===== src/rtl/uart_pkg.sv =====
`default_nettype none
// ============================================================================
//  Module      : uart_pkg
//  Description : Shared UART definitions used by the RX front end, the
//                rx_uart deserialiser and the transmitter: receive front-end
//                FSM encoding, frame geometry, default oversampling ratio and
//                a 3-input majority helper.
//  Revision    : 1.0  initial release
// ============================================================================
package uart_pkg;

    // Receive front-end states; explicit 3-bit encoding.
    typedef enum logic [2:0] {
        RX_FE_IDLE      = 3'd0,
        RX_FE_START_CHK = 3'd1,
        RX_FE_DATA      = 3'd2,
        RX_FE_STOP      = 3'd3,
        RX_FE_WAIT_HIGH = 3'd4
    } rx_fe_state_t;

    localparam int UART_DATA_BITS          = 8;
    localparam int UART_FRAME_SLOTS        = 10;  // start + 8 data + stop
    localparam int UART_DEFAULT_OVERSAMPLE = 16;

    // Majority of three samples.
    function automatic logic maj3(input logic a, input logic b, input logic c);
        return (a & b) | (a & c) | (b & c);
    endfunction

endpackage
`default_nettype wire


===== src/rtl/uart_baud_gen.sv =====
`default_nettype none
// ============================================================================
//  Module      : uart_baud_gen
//  Description : Oversampling timebase. Counts 0..DIV-1 and flags os_tick in
//                the last count of each period. A synchronous clear restarts
//                the period with the clearing cycle itself taken as count 0,
//                so the tick phase is locked to the event that caused it.
//  Ports       : clk     - system clock
//                rst     - asynchronous active-low reset
//                clear   - synchronous period restart
//                os_tick - high for one cycle at count DIV-1
//  Revision    : 1.0  initial release
// ============================================================================
module uart_baud_gen #(
    parameter int DIV = 10
) (
    input  logic clk,
    input  logic rst,
    input  logic clear,
    output logic os_tick
);

    localparam int             CW     = (DIV > 2) ? $clog2(DIV) : 1;
    localparam logic [CW-1:0]  c_last = CW'(DIV - 1);
    localparam logic [CW-1:0]  c_one  = CW'(1);

    logic [CW-1:0] r_cnt;

    always_ff @(posedge clk or negedge rst) begin
        if (!rst) begin
            r_cnt <= '0;
        end else if (clear) begin
            // The clearing cycle counts as phase 0.
            r_cnt <= c_one;
        end else if (r_cnt == c_last) begin
            r_cnt <= '0;
        end else begin
            r_cnt <= r_cnt + 1'b1;
        end
    end

    assign os_tick = (r_cnt == c_last);

endmodule
`default_nettype wire


===== src/rtl/uart_rx_frontend.sv =====
`default_nettype none
// ============================================================================
//  Module      : uart_rx_frontend
//  Description : Line-side UART receive front end. Synchronises rx_line,
//                aligns the oversampled timebase to the start edge, qualifies
//                the start bit, majority-votes every bit around mid-bit and
//                drives the enable / clk_handle / rx_bit strobes of rx_uart.
//  Ports       : clk        - system clock
//                rst        - asynchronous active-low reset
//                rx_line    - raw serial input, idle high
//                enable     - pulse: start bit confirmed
//                clk_handle - pulse per bit slot (10 per frame)
//                rx_bit     - voted bit, valid with clk_handle
//                frame_err  - pulse: stop bit voted 0 (with clk_handle #10)
//                busy       - frame in progress
//  Revision    : 1.0  initial release
// ============================================================================
module uart_rx_frontend
    import uart_pkg::*;
#(
    parameter int CLK_FREQ   = 50_000_000,
    parameter int BAUD       = 115200,
    parameter int OVERSAMPLE = UART_DEFAULT_OVERSAMPLE
) (
    input  logic clk,
    input  logic rst,
    input  logic rx_line,
    output logic enable,
    output logic clk_handle,
    output logic rx_bit,
    output logic frame_err,
    output logic busy
);

    localparam int DIV = CLK_FREQ / (BAUD * OVERSAMPLE);
    localparam int M   = OVERSAMPLE / 2;
    localparam int SW  = $clog2(OVERSAMPLE);
    localparam int BW  = $clog2(UART_FRAME_SLOTS);

    localparam logic [SW-1:0] c_sub_last  = SW'(OVERSAMPLE - 1);
    localparam logic [SW-1:0] c_sub_lo    = SW'(M - 1);
    localparam logic [SW-1:0] c_sub_mid   = SW'(M);
    localparam logic [SW-1:0] c_sub_vote  = SW'(M + 1);
    localparam logic [SW-1:0] c_sub_start = SW'(M + 2);
    localparam logic [BW-1:0] c_bit_data  = BW'(UART_DATA_BITS);
    localparam logic [BW-1:0] c_bit_last  = BW'(UART_FRAME_SLOTS - 1);

    if (DIV < 2) begin : g_div_chk
        $error("uart_rx_frontend: CLK_FREQ/(BAUD*OVERSAMPLE) must be >= 2");
    end
    if (OVERSAMPLE < 8) begin : g_os_chk
        $error("uart_rx_frontend: OVERSAMPLE must be >= 8");
    end

    // Input synchroniser plus one extra stage for edge detection.
    logic r_sync1, r_sync2, r_sync3;

    always_ff @(posedge clk or negedge rst) begin
        if (!rst) begin
            r_sync1 <= 1'b1;
            r_sync2 <= 1'b1;
            r_sync3 <= 1'b1;
        end else begin
            r_sync1 <= rx_line;
            r_sync2 <= r_sync1;
            r_sync3 <= r_sync2;
        end
    end

    rx_fe_state_t   r_state;
    logic [SW-1:0]  r_sub;
    logic [BW-1:0]  r_bitn;
    logic           r_s_lo, r_s_mid;
    logic           r_start_ok;

    logic w_fall, w_clear, w_tick, w_vote_now, w_vote;

    assign w_fall     = r_sync3 & ~r_sync2;
    assign w_clear    = (r_state == RX_FE_IDLE) & w_fall;
    assign w_vote_now = w_tick & (r_sub == c_sub_vote);
    // Third sample is the live synced line at the vote tick.
    assign w_vote     = maj3(r_s_lo, r_s_mid, r_sync2);

    uart_baud_gen #(.DIV(DIV)) u_baud (
        .clk     (clk),
        .rst     (rst),
        .clear   (w_clear),
        .os_tick (w_tick)
    );

    // Sub-tick / bit counters and the two early mid-bit samples.
    always_ff @(posedge clk or negedge rst) begin
        if (!rst) begin
            r_sub   <= '0;
            r_bitn  <= '0;
            r_s_lo  <= 1'b1;
            r_s_mid <= 1'b1;
        end else if (w_clear) begin
            r_sub  <= '0;
            r_bitn <= '0;
        end else if (w_tick) begin
            if (r_sub == c_sub_last) begin
                r_sub  <= '0;
                r_bitn <= (r_bitn == c_bit_last) ? '0 : r_bitn + 1'b1;
            end else begin
                r_sub <= r_sub + 1'b1;
            end
            if (r_sub == c_sub_lo)  r_s_lo  <= r_sync2;
            if (r_sub == c_sub_mid) r_s_mid <= r_sync2;
        end
    end

    always_ff @(posedge clk or negedge rst) begin
        if (!rst) begin
            r_state    <= RX_FE_IDLE;
            r_start_ok <= 1'b0;
            enable     <= 1'b0;
            clk_handle <= 1'b0;
            rx_bit     <= 1'b1;
            frame_err  <= 1'b0;
            busy       <= 1'b0;
        end else begin
            enable     <= 1'b0;
            clk_handle <= 1'b0;
            frame_err  <= 1'b0;
            case (r_state)
                RX_FE_IDLE: begin
                    busy <= 1'b0;
                    if (w_fall) begin
                        r_state    <= RX_FE_START_CHK;
                        r_start_ok <= 1'b0;
                        busy       <= 1'b1;
                    end
                end
                RX_FE_START_CHK: begin
                    if (!r_start_ok) begin
                        if (w_vote_now) begin
                            if (w_vote) begin
                                // Glitch: drop back silently.
                                r_state <= RX_FE_IDLE;
                                busy    <= 1'b0;
                            end else begin
                                enable     <= 1'b1;
                                rx_bit     <= 1'b0;
                                r_start_ok <= 1'b1;
                            end
                        end
                    end else if (w_tick && (r_sub == c_sub_start)) begin
                        // Strobe #1 trails enable by one sub-tick.
                        clk_handle <= 1'b1;
                        r_state    <= RX_FE_DATA;
                    end
                end
                RX_FE_DATA: begin
                    if (w_vote_now) begin
                        rx_bit     <= w_vote;
                        clk_handle <= 1'b1;
                        if (r_bitn == c_bit_data) r_state <= RX_FE_STOP;
                    end
                end
                RX_FE_STOP: begin
                    if (w_vote_now) begin
                        rx_bit     <= w_vote;
                        clk_handle <= 1'b1;
                        if (w_vote) begin
                            // Re-armed at mid-stop so a back-to-back start
                            // edge is not missed.
                            r_state <= RX_FE_IDLE;
                            busy    <= 1'b0;
                        end else begin
                            frame_err <= 1'b1;
                            r_state   <= RX_FE_WAIT_HIGH;
                        end
                    end
                end
                RX_FE_WAIT_HIGH: begin
                    // A held-low line must not be taken as a new start.
                    if (r_sync2) begin
                        r_state <= RX_FE_IDLE;
                        busy    <= 1'b0;
                    end
                end
                default: begin
                    r_state <= RX_FE_IDLE;
                    busy    <= 1'b0;
                end
            endcase
        end
    end

endmodule
`default_nettype wire


===== config.mk =====
export PLATFORM = ihp-sg13g2
export DESIGN_NAME = uart_rx_frontend
export DESIGN_NICKNAME = d
export VERILOG_FILES = /design/src/rtl/uart_pkg.sv /design/src/rtl/uart_baud_gen.sv /design/src/rtl/uart_rx_frontend.sv
export SDC_FILE = /design/constraint.sdc
export NUM_CORES = 1
export LEC_CHECK = 0
export ABC_CLOCK_PERIOD_IN_PS = 1800
export BUFFER_PORTS_ARGS = -buffer_cell sg13g2_buf_2
export CAP_MARGIN = 5
export CORE_MARGIN = 20
export CORE_UTILIZATION = 50
export DETAILED_ROUTE_END_ITERATION = 8
export HOLD_SLACK_MARGIN = 0.02
export PLACE_DENSITY = 0.69
export SYNTH_ARGS = -nofsm -noshare
export SYNTH_HDL_FRONTEND = slang
export SYNTH_SLANG_ARGS = --single-unit

===== constraint.sdc =====
create_clock -name clk -period 1.8 [get_ports clk]
set_clock_uncertainty 0.2 [all_clocks]
set_input_delay 0.36 -clock clk [delete_from_list [all_inputs] [get_ports clk]]
set_output_delay 0.36 -clock clk [all_outputs]
set_load 0.02 [all_outputs]

==> results.md <==
- Tot Pwr: ~1.4 mW
- Die Wd: 111 um
- Crit path max-delay family: simple AND/OR/NAND/NOR gates
- Worst Path Required: about 1700 ps
- # rows: 17
- RSZ-0062 raised after global routing: no
- Gr usage total: under 10%
- Area grow syn2layout: 6.27%
- Pin count of the biggest net entering global routing: 9
- Remaining Overflow, GRT: 0
- Share of cells above drive strength 1: 11.8%
- Die area: around 12000 um^2
- Mapped Avg Cell Area: 17.7 um^2
- Final setup margin: 369 ps
- # setup viols final: 0
- Leakage Power: 128 nW
- N_taps: 0
- CP Capture Type: flop
- Final Max Slew Viols: 0
- Synth cell types: 30
- Slew at the pin closest to its max-slew limit: 272 ps
- Post-route cell area: 2650 um^2
- Ant diodes: 0
- Top cells by area, synth: dfrbpq_1 53%, o21ai_1 4.7%, nor2_1 4.4%
- Crit path time final: 1430 ps
- Worst path bufs/invs: 0
- # IOs: 8
- Cells along the critical path: nand2b_2 > nor4_2 > nand3_1 > nand3b_1 > a21oi_1
- Gate count of the mapped netlist: 141
- Clk slew on worst S/H paths: 50 ps
- Most common cell after layout, fill and taps aside: dfrbpq_1
- Critical Path Start Type: flop
- DRC: 0
- Synth Net Count: about 140
- Slowest Stage Delay on Critical Path: 290 ps
- Outcome: completed
- Max clock buf depth: 2
- Drt wl/cell: 21.9 um
- Post-CTS Setup Bufs: 0
- Final hold violations: 0
- Final Core Density: 58.7%
- Setup TNS: 0 ps
- Chip height: 111 um
- Vias in the first global route: 1016
- Pins over their fanout limit: 0
- Slowest cell on crit path: nor4_2
- Largest area contributor in the netlist: dfrbpq_1
- H-tree levels: 2
- Power per cell area: 529 nW/um^2
- Primary FF master, synth: dfrbpq_1
- CTS resizes: 0
- ANT nets after route: 0
- Crit path max fanout: 6
- Core area: 4500 um^2
- Vias per cell: approximately 6.3
- WL final: 3.53 mm
- Port bufs: 7
- Ys Warns: 1
- Reg2reg setup slack: 370 ps
- Crit Path Class: reg2reg
- Nets@finish: 165
- Initial Utilization: 55.3%
- VDD IR max: roughly 4000 uV
- Worst path arrival time: ~1300 ps
- Max-Cap Viols: 0
- Iteration-0 DRC Markers: 62
- Final period util: approximately 80%
- Num CTS Buffers: 5
- Clk Latency, worst-skew pair: 200 ps
- CTS Hold Buffers Added: 1
- Initial antenna violation count: 0
- Vias: 1014
- CTS tree: done
- Max Clock Freq: 699 MHz
- Root Buffer: buf_4
- CTS Sinks: 27
- Mapped Area: 2490 um^2
- Most frequent cells in the layout: 27 x dfrbpq_1, 15 x nor2_1, 13 x o21ai_1
- Setup WS pre-CTS: 392 ps
- Register area share after synthesis: 53.1%
- HPWL after DPL: 2.65 mm
- Yosys top cell area share: between 50% and 60%
- Placer Congestion: roughly 0.46
- Area after DPL: approximately 2600 um^2
- FF+latch count, synth: 27
- Worst min path class: in2reg
- First-pass GRT wire length: 5.85 mm
- DR pass1 iterations: 4
- Slew headroom: 89.2%
## synthesized netlist by cell type (2+ instances only)
cell,number
a21o_1,2
dfrbpq_1,27
a22oi_1,2
nand4_1,4
o21ai_1,13
nor2b_1,7
or3_1,2
inv_1,9
nand3b_1,3
nand2_1,10
nor3_1,4
nand3_1,4
nor4_2,2
a21oi_1,6
xor2_1,4
xnor2_1,5
nor2_1,15
mux2_1,3
nand2b_2,2
nand2b_1,7
## layout make-up
cell class	instances	area, um^2
Sequential cell	27	1320
Fill cell	244	1860
Inverter	9	49.0
Timing Repair Buffer	17	145
Clock buffer	5	72.6
Clock inverter	1	5.44
Multi-Input combinational cell	102	1050
## metal layers
| metal | vias up | track usage (%) | routed length, um |
|---|---|---|---|
| Metal1 | 542 | - | - |
| Metal2 | 466 | 10.9 | 1990 |
| Metal3 | 6 | 6.74 | 1520 |
| Metal4 | 0 | 0 | 23 |
| Metal5 | - | 0 | 0 |
## stage by stage
step	hold slack, ps	cells
global route	52.7	161
detailed placement	-13.4	154
finish	69.9	161
CTS	63.3	161
floorplan	-16.4	141
global placement	-14.8	154
## sequential cells by signal, indices dropped and copies added (netlist names), 3 cells and up
name / cells
u_baud.r_cnt: 5
r_bitn: 4
r_sub: 4
r_state: 3
## worst paths after layout
| kind | start | end | depth (start not counted) |
|---|---|---|---|
| worst max register to register | u_baud.r_cnt[2]$_DFF_PN0_ | r_bitn[1]$_DFFE_PN0P_ | 5 |
| worst min-delay path | rx_line | r_sync1$_DFF_PN1_ | 2 |
| worst min register to register | r_sync2$_DFF_PN1_ | r_sync3$_DFF_PN1_ | 0 |
| min in group asynchronous | rst | r_bitn[0]$_DFFE_PN0P_ | 1 |
| worst max-delay path | u_baud.r_cnt[2]$_DFF_PN0_ | r_bitn[1]$_DFFE_PN0P_ | 5 |
| max in group asynchronous | rst | rx_bit$_DFFE_PN1P_ | 2 |
## report_power, final
part	internal, mW	switching, mW
Clock	0.104	0.124
Sequential	0.919	0.0473
Combinational	0.0909	0.114
Total	1.11	0.285
## cells by family (layout without fill, tap and decap cells)
logic type      Yosys count  count (layout)  share of synthesized area (%)
buf+inv                  12              32                           4.66
flops                    27              27                           53.1
xor+xnor                  9               9                           5.25
simple gates             66              66                           25.4
compound gates           24              24                           9.40
mux                       3               3                           2.19
(Power assumes the default switching activity.)
